[src/rtl/msg_peek_fifo_pkg.sv]
// Shared message-type codes and the default type-tag width, so the FIFO and
// the decoder agree on the encoding.
package msg_peek_fifo_pkg;

  localparam int MSG_TYPE_BITS_DEF = 2;

  // Type 0 marks an empty slot; the FIFO keeps every unused slot at this value.
  localparam logic [MSG_TYPE_BITS_DEF-1:0] MSG_NONE = 2'd0;
  localparam logic [MSG_TYPE_BITS_DEF-1:0] MSG_OP   = 2'd1;
  localparam logic [MSG_TYPE_BITS_DEF-1:0] MSG_IMM  = 2'd2;
  localparam logic [MSG_TYPE_BITS_DEF-1:0] MSG_ADDR = 2'd3;

endpackage

[src/rtl/msg_peek_fifo.sv]
// Typed-word FIFO between prefetch and decoder. Shift-register ordered:
// entries[0] is always the head. The oldest PEEK entries are visible at once
// and the consumer retires 0..PEEK of them per cycle. Flush drops everything.
module msg_peek_fifo
  import msg_peek_fifo_pkg::*;
#(
  parameter int DEPTH         = 4,
  parameter int DATA_BITS     = 16,
  parameter int MSG_TYPE_BITS = MSG_TYPE_BITS_DEF,
  parameter int PEEK          = 2,
  localparam int CNT_W        = $clog2(DEPTH + 1),
  localparam int CONS_W       = $clog2(PEEK + 1)
) (
  input  logic                           clk,
  input  logic                           rst_n,
  input  logic                           flush,
  input  logic                           in_valid,
  output logic                           in_ready,
  input  logic [MSG_TYPE_BITS-1:0]       in_type,
  input  logic [DATA_BITS-1:0]           in_data,
  output logic [PEEK*MSG_TYPE_BITS-1:0]  out_type,
  output logic [PEEK*DATA_BITS-1:0]      out_data,
  input  logic [CONS_W-1:0]              consume,
  output logic [CNT_W-1:0]               count,
  output logic                           underflow
);

  // Flat storage, kept as plain arrays so benches can probe them.
  logic [MSG_TYPE_BITS-1:0] entries_type [DEPTH];
  logic [DATA_BITS-1:0]     entries_data [DEPTH];

  logic [DEPTH-1:0][MSG_TYPE_BITS-1:0] type_nxt;
  logic [DEPTH-1:0][DATA_BITS-1:0]     data_nxt;

  logic [CNT_W-1:0] count_q;
  logic [CNT_W-1:0] count_nxt;
  logic [CNT_W-1:0] retire;
  logic [CNT_W-1:0] ins_idx;
  logic             push;
  logic             over;
  logic             underflow_q;

  // in_ready depends only on the registered count: a full FIFO never takes a
  // word in the same cycle it retires one.
  assign in_ready  = (count_q != CNT_W'(DEPTH));
  assign count     = count_q;
  assign underflow = underflow_q;

  // Clamp the retire amount to what is stored and find the insert slot.
  always_comb begin
    over      = 32'(consume) > 32'(count_q);
    retire    = over ? count_q : CNT_W'(consume);
    push      = in_valid & in_ready & ~flush;
    ins_idx   = count_q - retire;
    count_nxt = flush ? '0 : ins_idx + CNT_W'(push);
  end

  // Per-slot mux: keep a shifted-down survivor, take the new word at the
  // insert slot, otherwise zero so empty slots always read as MSG_NONE.
  for (genvar i = 0; i < DEPTH; i++) begin : g_slot
    logic [MSG_TYPE_BITS-1:0] t_n;
    logic [DATA_BITS-1:0]     d_n;

    // Next value of slot i.
    always_comb begin
      t_n = '0;
      d_n = '0;
      if (!flush) begin
        if (CNT_W'(i) < ins_idx) begin
          // Survivor: i + retire < count <= DEPTH, so the guard only trims
          // shift amounts that can never select this slot.
          for (int k = 0; k <= PEEK; k++) begin
            if (retire == CNT_W'(k) && (i + k) < DEPTH) begin
              t_n = entries_type[(i + k) % DEPTH];
              d_n = entries_data[(i + k) % DEPTH];
            end
          end
        end else if (push && ins_idx == CNT_W'(i)) begin
          t_n = in_type;
          d_n = in_data;
        end
      end
    end

    assign type_nxt[i] = t_n;
    assign data_nxt[i] = d_n;
  end

  // All state: entries, count and the sticky underflow flag.
  always_ff @(posedge clk or negedge rst_n) begin
    if (!rst_n) begin
      for (int i = 0; i < DEPTH; i++) begin
        entries_type[i] <= '0;
        entries_data[i] <= '0;
      end
      count_q     <= '0;
      underflow_q <= 1'b0;
    end else begin
      for (int i = 0; i < DEPTH; i++) begin
        entries_type[i] <= type_nxt[i];
        entries_data[i] <= data_nxt[i];
      end
      count_q <= count_nxt;
      if (!flush && over) underflow_q <= 1'b1;
    end
  end

  // Peek window: the oldest PEEK slots straight from the registers.
  for (genvar i = 0; i < PEEK; i++) begin : g_out
    assign out_type[i*MSG_TYPE_BITS +: MSG_TYPE_BITS] = entries_type[i];
    assign out_data[i*DATA_BITS +: DATA_BITS]         = entries_data[i];
  end

  // A pushed word must carry a real type; type 0 would read as an empty slot.
  a_push_type_nonzero: assert property (
    @(posedge clk) disable iff (!rst_n) push |-> (in_type != MSG_NONE)
  );

endmodule

[config.mk]
export PLATFORM = ihp-sg13g2
export DESIGN_NAME = msg_peek_fifo
export DESIGN_NICKNAME = d
export VERILOG_FILES = /design/src/rtl/msg_peek_fifo_pkg.sv /design/src/rtl/msg_peek_fifo.sv
export SDC_FILE = /design/constraint.sdc
export NUM_CORES = 1
export LEC_CHECK = 0
export BUFFER_PORTS_ARGS = -buffer_cell sg13g2_buf_2
export CORE_ASPECT_RATIO = 0.75
export CORE_UTILIZATION = 25
export CTS_BUF_LIST = sg13g2_buf_2 sg13g2_buf_4 sg13g2_buf_8
export DETAILED_ROUTE_END_ITERATION = 10
export MAX_ROUTING_LAYER = Metal4
export PLACE_DENSITY_LB_ADDON = 0.25
export SLEW_MARGIN = 20
export SYNTH_ARGS = -nofsm -noshare
export SYNTH_HDL_FRONTEND = slang
export SYNTH_SLANG_ARGS = --single-unit
[constraint.sdc]
create_clock -name clk -period 1.2 [get_ports clk]
set_input_delay 0.06 -clock clk [delete_from_list [all_inputs] [get_ports clk]]
set_output_delay 0.06 -clock clk [all_outputs]
set_load 0.02 [all_outputs]
==> impl_metrics.py, run 1 <==
metrics = {
    "run_status": {
        "outcome": "complete, but fails checks",
        "violations": "max-fanout violations",
    },
    "floorplanning": {
        "dieWidth_um": 232,
        "die_h_um": 182,
        "taps": 0,
        "core_um2": 28200,
        "num_rows": 38,
        "initial_core_util_pct": 25.7,
        "die-area_um2": 42300,
        "ioPinCount": 65,
    },
    "finish": {
        "fin_util_pct": 31.4,
        "fill_cells": 1902,
        "antenna_cells": 0,
        "seq_area_um2": 3730,
        "multiInputGateArea_um2": 2680,
        "fin_nets": 582,
        "drive_gt1_share_pct": 26.8,
        "areaGrowthSynthToFinish_pct": 22.1,
    },
    "sta": {
        "finalSetupViolCount": 0,
        "finalWorstSetupSlack_ps": 38.8,
        "worstMarginPinSlew_ps": 239,
        "hold_viol": 0,
        "slew_viol_final": 0,
        "skew_ps": 6.76,
        "period_share_pct": 96.8,
        "finalCriticalPeriod_ps": 1160,
        "drv_fanout": 1,
        "rsz0062_at_grt": "true",
        "relSlewSlack_pct": 90.5,
        "timing.hold.ws_ps": 20.7,
        "fmax_ghz": 0.861,
    },
    "placement": {
        "port_buffers": 64,
        "dp_hpwl_um": 14400,
        "globalplace.congestion": 0.602,
        "pre_cts_slack_ps": -66.6,
    },
    "route": {
        "antenna_left": 0,
        "first_pass_iters": 4,
        "finalWirelength_um": 18900,
        "initialDrtViolationCount": 215,
        "drc": 0,
        "wl_per_cell_um": 33.7,
        "drt-vias-per-instance": 6.61,
        "vias": 3700,
    },
    "logic_synthesis": {
        "syn_nets": 466,
        "yosysTopAreaCell": "dfrbpq_1",
        "ys_seq_area_share_pct": 51.4,
        "syn_avg_cell_area_um2": 16.4,
        "syn_inst": 442,
        "ys_types": 31,
        "ys_seq_elements": 76,
        "synth.area.top_cells": "dfrbpq_1 (51%), a22oi_1 (14%), nand2_1 (5.4%)",
        "synth_top_area_share_pct": 51.4,
        "syn-cell-area_um2": 7250,
        "yosys_warnings": 1,
    },
    "global_route": {
        "grt_antenna_before_repair": 0,
        "gr-usage-all-layers_pct": 8.33,
        "grt_max_degree": 17,
        "overflow": 0,
        "grt_pass1_vias": 3838,
        "grt_pass1_wl_um": 28600,
    },
    "critical_path": {
        "r2r_cells": 8,
        "reg2reg_to": "out_data[19]",
        "path_max_fanout": 8,
        "required_ps": 1300,
        "crit_path_start_kind": "flop",
        "critPathKind": "reg -> reg",
        "endpoint_kind": "flop",
        "arrival_ps": 1260,
        "regToRegSetupSlack_ps": 40,
        "r2r_start": "count[0]",
    },
    "hold_path": {
        "hp-start": "in_data[6]",
        "worstHoldEndpoint": "entries_data[22]",
        "hold-path-cell-count": 3,
        "worstHoldPathType": "in -> reg",
    },
    "clocking": {
        "path_clk_slew_ps": 30,
        "tritoncts": "done",
        "ctsLongestPathBuffers": 2,
        "cts_root_buffer": "buf_8",
        "cts.htree.levels": 4,
        "clock_sinks": 76,
        "cts-buffers-inserted": 17,
        "insertion_delay_ps": 230,
    },
    "power_and_ir_drop": {
        "power_leakage_nw": 1250,
        "ir_worst_vdd_v": 0.00928,
        "p_total_mw": 5.56,
        "powerDensity_nw_per_um2": 628,
    },
    "job": {
        "cap_violations": 0,
    },
}
per-stage QoR:
step | cell area (µm²) | cells | TNS [ps]
floorplan | 7250 | 442 | 0
global placement | 8120 | 523 | -420
detailed placement | 8120 | 523 | -416
CTS | 8610 | 547 | 0
global route | 8850 | 560 | -453
finish | 8850 | 560 | 0
cells by family after synthesis:
| family | share of synthesized area, % |
|---|---|
| compound gates | 25.1 |
| buf+inv | 12.0 |
| simple gates | 10.9 |
| flops | 51.4 |
| mux | 0.526 |
cell usage in the layout, fill, tap and decap left out, types with 2 or more instances in the layout:
cell type / n
dlygate4sd3_1: 3
and2_1: 5
nor3_2: 2
nand2b_1: 3
dfrbpq_1: 73
nand2_2: 7
a21oi_2: 3
buf_2: 81
or2_1: 3
dfrbpq_2: 3
nand3_1: 2
o21ai_1: 40
a21oi_1: 13
nor2b_2: 4
nor3_1: 2
buf_4: 5
a221oi_1: 19
inv_2: 2
nand2_1: 48
inv_1: 34
buf_1: 55
nand4_1: 2
buf_8: 40
a22oi_1: 93
nor2b_1: 3
nor2_1: 7
synth_stat cells:
master    count
a21o_1        1
a21oi_1      13
a21oi_2       3
a221oi_1     19
a22oi_1      93
and2_1        5
and3_1        1
buf_1        42
buf_2        16
buf_4         7
buf_8         6
dfrbpq_1     76
inv_1        30
inv_2         2
mux4_1        1
nand2_1      54
nand2_2       1
nand2b_1      3
nand3_1       2
nand4_1       2
nor2_1        7
nor2b_1       4
nor2b_2       3
nor3_1        2
nor3_2        2
nor4_1        1
nor4_2        1
o21ai_1      40
or2_1         3
or3_1         1
or4_1         1
power by group:
part           switching (mW)  internal, mW
combinational           0.196         0.127
sequential             0.0151          3.46
clock                   0.715          1.04
total                   0.926          4.63
state kept, by name, indices dropped and copies added, names as in the netlist:
signal	count
entries_data	32
out_data	32
entries_type	4
out_type	4
count	3
underflow	1
how the worst max path moves through the flow:
stage | startpoint | to | cells after the start
6_report | count[0] | out_data[19] | 8
5_1_grt | count[0] | out_data[19] | 7
4_1_cts | count[2] | out_data[29] | 6
3_5_place_dp | count[1] | out_data[28] | 6
3_3_place_gp | count[1] | out_data[20] | 6
2_1_floorplan | count[0] | out_type[2] | 7
what timing repair did:
action | in CTS | in global routing
pin swaps | 1 | 24
endpoints found under the setup margin | 38 | 66
setup buffers | 0 | 13
resized for setup | 8 | 23
hold endpoints to repair | 3 | 0
hold buffers | 3 | 0
critical path: stages, from the launching register on:
cell,delay (ps)
dfrbpq_2,210
buf_1,90
nor2b_2,100
a22oi_1,120
a21oi_2,160
buf_2,140
buf_8,90
a22oi_1,60
o21ai_1,50
layer usage:
| metal | GRT usage, % | routed length (µm) | vias to the layer above |
|---|---|---|---|
| Metal5 | - | 0 | - |
| Metal4 | 0.0626 | 762 | 0 |
| Metal3 | 9.77 | 8770 | 103 |
| Metal2 | 14.7 | 9370 | 1719 |
| Metal1 | - | - | 1878 |
area by class of cell:
class / instances / area share (%)
Inverter: 32 / 2.01
Timing Repair Buffer: 168 / 20.8
Clock inverter: 4 / 0.246
Multi-Input combinational cell: 263 / 30.3
Clock buffer: 17 / 4.53
Sequential cell: 76 / 42.1
Power figures use the tool's default switching activity.
==> inputs of run 2 (changes only) <==
ABC_AREA = 1   (was not set)
==> impl_metrics.py, run 2 <==
metrics = {
    "finish": {
        "drive_gt1_share_pct": 46.4,
        "mostFrequentLayoutCells": "nand2_1 (228), nand2_2 (221), buf_2 (102)",
        "areaGrowthSynthToFinish_pct": 38.8,
        "fill_cells": 2176,
        "antenna_cells": 0,
        "final_common_cell": "nand2_1",
        "fin_nets": 880,
    },
    "critical_path": {
        "critPathMaxStageDelay_ps": 200,
        "critPathKind": "reg -> reg",
        "crit_top_cell": "nand2_1",
        "r2r_start": "count[0]",
        "arrival_ps": 1500,
        "endpoint_kind": "flop",
        "path_max_fanout": 5,
        "crit_chain": "inv_4 > nor2_2 > o21ai_1 > buf_1 > nand3_1 > nand2_2 > nor2_2 > buf_8 > buf_8 > nand2_1 > nand2_1 > nand2_1 > nand2_1 > nand2_1 > nand2_1",
        "slowest_stage": "dfrbpq_2",
        "required_ps": 1310,
        "r2r_cells": 15,
        "critPathLaunch": "count[0]",
        "crit_path_start_kind": "flop",
    },
    "clocking": {
        "tritoncts": "done",
        "cts_root_buffer": "buf_8",
        "ctsLongestPathBuffers": 2,
        "insertion_delay_ps": 230,
        "cts.htree.levels": 4,
        "path_clk_slew_ps": 30,
        "clock_sinks": 76,
        "cts-buffers-inserted": 17,
    },
    "logic_synthesis": {
        "ys_seq_area_share_pct": 44.1,
        "syn-cell-area_um2": 8450,
        "syn_avg_cell_area_um2": 12.2,
        "syn_nets": 719,
        "yosysTopAreaCell": "dfrbpq_1",
        "yosys_most_used_dff": "dfrbpq_1",
        "ys_seq_elements": 76,
        "ys_top_cells_by_count": "nand2_1 (447), dfrbpq_1 (76), buf_1 (51), inv_1 (24), nand3_1 (21)",
        "synth.most_common_cell": "nand2_1",
        "yosys_warnings": 1,
        "synth.area.top_cells": "dfrbpq_1 (44%), nand2_1 (38%), buf_1 (4.4%)",
        "ys_types": 24,
        "synth_top_area_share_pct": 44.1,
        "syn_inst": 695,
    },
    "sta": {
        "hold_viol": 0,
        "finalCriticalPeriod_ps": 1380,
        "setup_tns_ps": -10350,
        "slew_viol_final": 0,
        "drv_fanout": 1,
        "period_share_pct": 115,
        "worstMarginPinSlew_ps": 289,
        "relSlewSlack_pct": 88.5,
        "finalSetupViolCount": 74,
        "skew_ps": 5.71,
        "rsz0062_at_grt": "true",
        "fmax_ghz": 0.722,
        "finalWorstSetupSlack_ps": -184,
    },
    "global_route": {
        "overflow": 0,
        "grt_antenna_before_repair": 0,
        "gr-usage-all-layers_pct": 8.45,
        "grt_max_degree": 17,
        "grt_pass1_wl_um": 33000,
        "grt_pass1_vias": 4736,
    },
    "floorplanning": {
        "num_rows": 41,
        "die_h_um": 194,
        "dieWidth_um": 247,
        "taps": 0,
        "ioPinCount": 65,
        "initial_core_util_pct": 25.8,
        "core_um2": 32800,
        "die-area_um2": 48000,
    },
    "hold_path": {
        "hp-start": "in_data[9]",
        "hold-path-cell-count": 3,
        "worstHoldPathType": "in -> reg",
    },
    "route": {
        "wl_per_cell_um": 24.3,
        "drt-vias-per-instance": 5.16,
        "first_pass_iters": 4,
        "antenna_left": 0,
        "vias": 4488,
        "drc": 0,
        "initialDrtViolationCount": 144,
        "finalWirelength_um": 21100,
    },
    "placement": {
        "pre_cts_slack_ps": -204,
        "dp_hpwl_um": 15700,
        "port_buffers": 64,
        "globalplace.congestion": 0.575,
    },
    "job": {
        "cap_violations": 0,
    },
    "run_status": {
        "outcome": "complete, but fails checks",
        "violations": "max-fanout violations, negative setup slack",
    },
    "power_and_ir_drop": {
        "switchingPower_mw": 0.989,
        "pwr-share-seq_pct": 59.5,
        "p_comb_share_pct": 6.1,
        "powerDensity_nw_per_um2": 494,
        "sw_frac_of_total_pct": 17.1,
        "p_total_mw": 5.80,
        "ir_worst_vdd_v": 0.0108,
        "power.internal_mw": 4.80,
        "power_leakage_nw": 1390,
        "clkPwrFrac_pct": 34.4,
    },
}
run 2: cell type report:
type                            count  area [µm²]  share of cell area (%)
Inverter                           25         143                    1.22
Sequential cell                    76        3730                    31.8
Timing Repair Buffer              216        2570                    21.9
Clock buffer                       28         501                    4.27
Multi-Input combinational cell    520        4770                    40.6
Clock inverter                      4        21.8                   0.186
run 2: power groups by stage:
stage	sequential [mW]	combinational (mW)	clock, mW
global placement	3.48	0.301	0
floorplan	3.48	0.121	0
finish	3.45	0.352	1.99
global route	3.45	0.388	2.16
CTS	3.45	0.339	2.05
detailed placement	3.48	0.300	0
run 2: logic make-up (layout without fill, tap and decap cells):
logic type,after synthesis,count (layout),synth area share (%)
xor gates and xnor gates,2,2,0.343
and+or+nand+nor,492,492,43.2
DFF,76,76,44.1
buffers and inverters,99,273,9.55
AOI/OAI and AO/OA,26,26,2.86
run 2: path summary, 6_finish.rpt:
path | to | slack, ps
max in group asynchronous | entries_data[30] | 740
worst min register to register | underflow | 280
min in group asynchronous | entries_data[16] | 70
worst min-delay path | entries_data[9] | 30
worst max register to register | out_data[21] | -180
worst max-delay path | out_data[21] | -180
run 2: repair_timing:
item | in CTS | in global routing
setup buffers | 38 | 5
gates resized for setup | 124 | 118
gates cloned | 0 | 0
endpoints found under the setup margin | 72 | 74
hold buffers | 1 | 1
hold endpoints to repair | 1 | 1
pin swaps | 47 | 39
run 2: per-stage QoR:
step | std cells | hold WS, ps | cell area [µm²] | util, %
final | 869 | 32.4 | 11700 | 35.8
after global routing | 869 | 8.84 | 11700 | 35.8
after CTS | 863 | 15.7 | 11200 | 34.2
after detailed placement | 804 | 185 | 9780 | 29.8
after global placement | 804 | 182 | 9780 | 29.8
after floorplan | 695 | 113 | 8810 | -
run 2: critical path: cells and delay by family (launching register included):
family	cells	cell delay (ps)
buffers and inverters	4	330
DFF	1	200
and+or+nand+nor	10	600
AOI/OAI and AO/OA	1	120
run 2: metal layers:
metal | share of wire [%] | track usage, % | vias to the layer above | routed length (µm)
Metal2 | 51 | 13.7 | 1972 | 10700
Metal4 | 1.3 | 0.0187 | 0 | 273
Metal5 | 0 | - | - | 0
Metal1 | - | - | 2474 | -
Metal3 | 48 | 10.8 | 42 | 10100
==> inputs of run 3 (changes only) <==
clock period = 1.5 ns   (was 1.2 ns; I/O delays follow)
==> impl_metrics.py, run 3 (synthesis results as in run 2) <==
metrics = {
    "run_status": {
        "outcome": "complete, but fails checks",
        "violations": "max-fanout violations",
    },
    "clocking": {
        "cts_root_buffer": "buf_8",
        "cts.htree.levels": 4,
        "tritoncts": "done",
        "cts-buffers-inserted": 17,
        "path_clk_slew_ps": 30,
        "ctsLongestPathBuffers": 2,
        "clock_sinks": 76,
        "insertion_delay_ps": 230,
    },
    "hold_path": {
        "hp-start": "in_data[14]",
        "worstHoldPathType": "in -> reg",
    },
    "finish": {
        "mostFrequentLayoutCells": "nand2_1 (445), buf_2 (91), dfrbpq_1 (75)",
        "final_common_cell": "nand2_1",
        "fin_nets": 820,
        "post-route-cell-area_um2": 9740,
        "antenna_cells": 0,
        "final_cells": 798,
        "drive_gt1_share_pct": 17.4,
        "areaGrowthSynthToFinish_pct": 15.2,
    },
    "sta": {
        "fmax_ghz": 0.715,
        "worstMarginPinSlew_ps": 254,
        "finalCriticalPeriod_ps": 1400,
        "rsz0062_at_grt": "true",
        "skew_ps": 7.46,
        "slew_viol_final": 0,
        "timing.hold.ws_ps": 45.8,
        "drv_fanout": 1,
        "period_share_pct": 93.2,
        "relSlewSlack_pct": 89.9,
        "hold_viol": 0,
        "finalSetupViolCount": 0,
    },
    "route": {
        "wl_per_cell_um": 23.9,
        "drt-vias-per-instance": 5.19,
        "vias": 4140,
        "initialDrtViolationCount": 118,
        "first_pass_iters": 4,
        "antenna_left": 0,
        "finalWirelength_um": 19100,
        "drc": 0,
    },
    "power_and_ir_drop": {
        "p_total_mw": 4.37,
        "power_leakage_nw": 1470,
        "powerDensity_nw_per_um2": 449,
        "ir_worst_vdd_v": 0.0134,
    },
    "global_route": {
        "grt_max_degree": 17,
        "gr-usage-all-layers_pct": 7.70,
        "grt_antenna_before_repair": 0,
        "overflow": 0,
        "grt_pass1_wl_um": 30000,
        "grt_pass1_vias": 4495,
    },
    "critical_path": {
        "crit_path_start_kind": "flop",
        "critPathLaunch": "count[1]",
        "critPathKind": "reg -> reg",
        "arrival_ps": 1510,
        "endpoint_kind": "flop",
        "required_ps": 1610,
        "r2r_start": "count[1]",
        "path_max_fanout": 8,
    },
    "floorplanning": {
        "num_rows": 41,
        "taps": 0,
        "die-area_um2": 48000,
        "ioPinCount": 65,
        "die_h_um": 194,
        "dieWidth_um": 247,
        "core_um2": 32800,
        "initial_core_util_pct": 25.8,
    },
    "job": {
        "cap_violations": 0,
    },
    "placement": {
        "dp_hpwl_um": 15100,
        "dp_cells": 770,
        "port_buffers": 64,
        "globalplace.congestion": 0.578,
        "post_dp_cell_area_um2": 9150,
    },
}
## run 3: cell count changes in the layout (fill, tap and decap cells not counted), moves of 2 or more
cell,change
nand2_1,+217
dfrbpq_2,-2
dfrbpq_1,+2
buf_1,-31
buf_8,-20
buf_2,-11
nor3_1,+2
nor3_2,-2
nand2_2,-217
buf_16,-8
## run 3: layout make-up
class                   count  area [µm²]
clock inverters             4        21.8
fillers                  2329       23100
clock buffers              17         401
flip-flops and latches     76        3720
multi-input cells         520        3960
repair buffers            156        1500
inverters                  25         138
## run 3: repair_timing
action                                 4_1_cts  5_1_grt
endpoints found under the hold margin        1        0
gates resized for setup                      1       26
setup buffers                                0        6
pin swaps                                    0        4
hold buffers                                 1        0
setup endpoints to repair                    2       68
## run 3: worst max-delay path, stage by stage (launching register included)
cell      delay, ps
dfrbpq_2        210
o21ai_1         200
buf_2           140
a21oi_2          70
nor2_1           70
nand2_1         100
nor2b_2         110
buf_8           110
buf_2            90
nand2_1          50
nand2_1          40
nand2_1          50
nand2_1          30
## run 3: routing by layer
metal / wire length, µm / vias up / part of all wire (%) / GRT usage, %
Metal5: 0 / - / 0 / -
Metal2: 9400 / 1797 / 49 / 12.1
Metal1: - / 2331 / - / -
Metal3: 9670 / 12 / 51 / 10.2
Metal4: 36 / 0 / 0.19 / 0
## run 3: path summary, 6_finish.rpt
kind                            cells past startpoint  slack, ps                to
worst max-delay path                               12        100  entries_data[31]
worst min-delay path                                3         50  entries_data[14]
worst max register to register                     12        100  entries_data[31]
worst min register to register                      1        290         underflow
max in group asynchronous                           3        920  entries_data[30]
min in group asynchronous                           1        100   entries_data[5]
## run 3: power breakdown
group | switching [mW] | internal [mW]
registers | 0.00491 | 2.76
clock network | 0.571 | 0.832
logic | 0.137 | 0.0724
## run 3: metrics by stage
| step | setup TNS (ps) | setup WS (ps) | util [%] |
|---|---|---|---|
| finish | 0 | 102 | 29.7 |
| global route | -531 | -45.9 | 29.7 |
| CTS | 0 | 7.74 | 29.2 |
| detailed placement | 0 | 11.6 | 27.9 |
| global placement | 0 | 48.9 | 27.9 |
| floorplan | 0 | 81.0 | - |
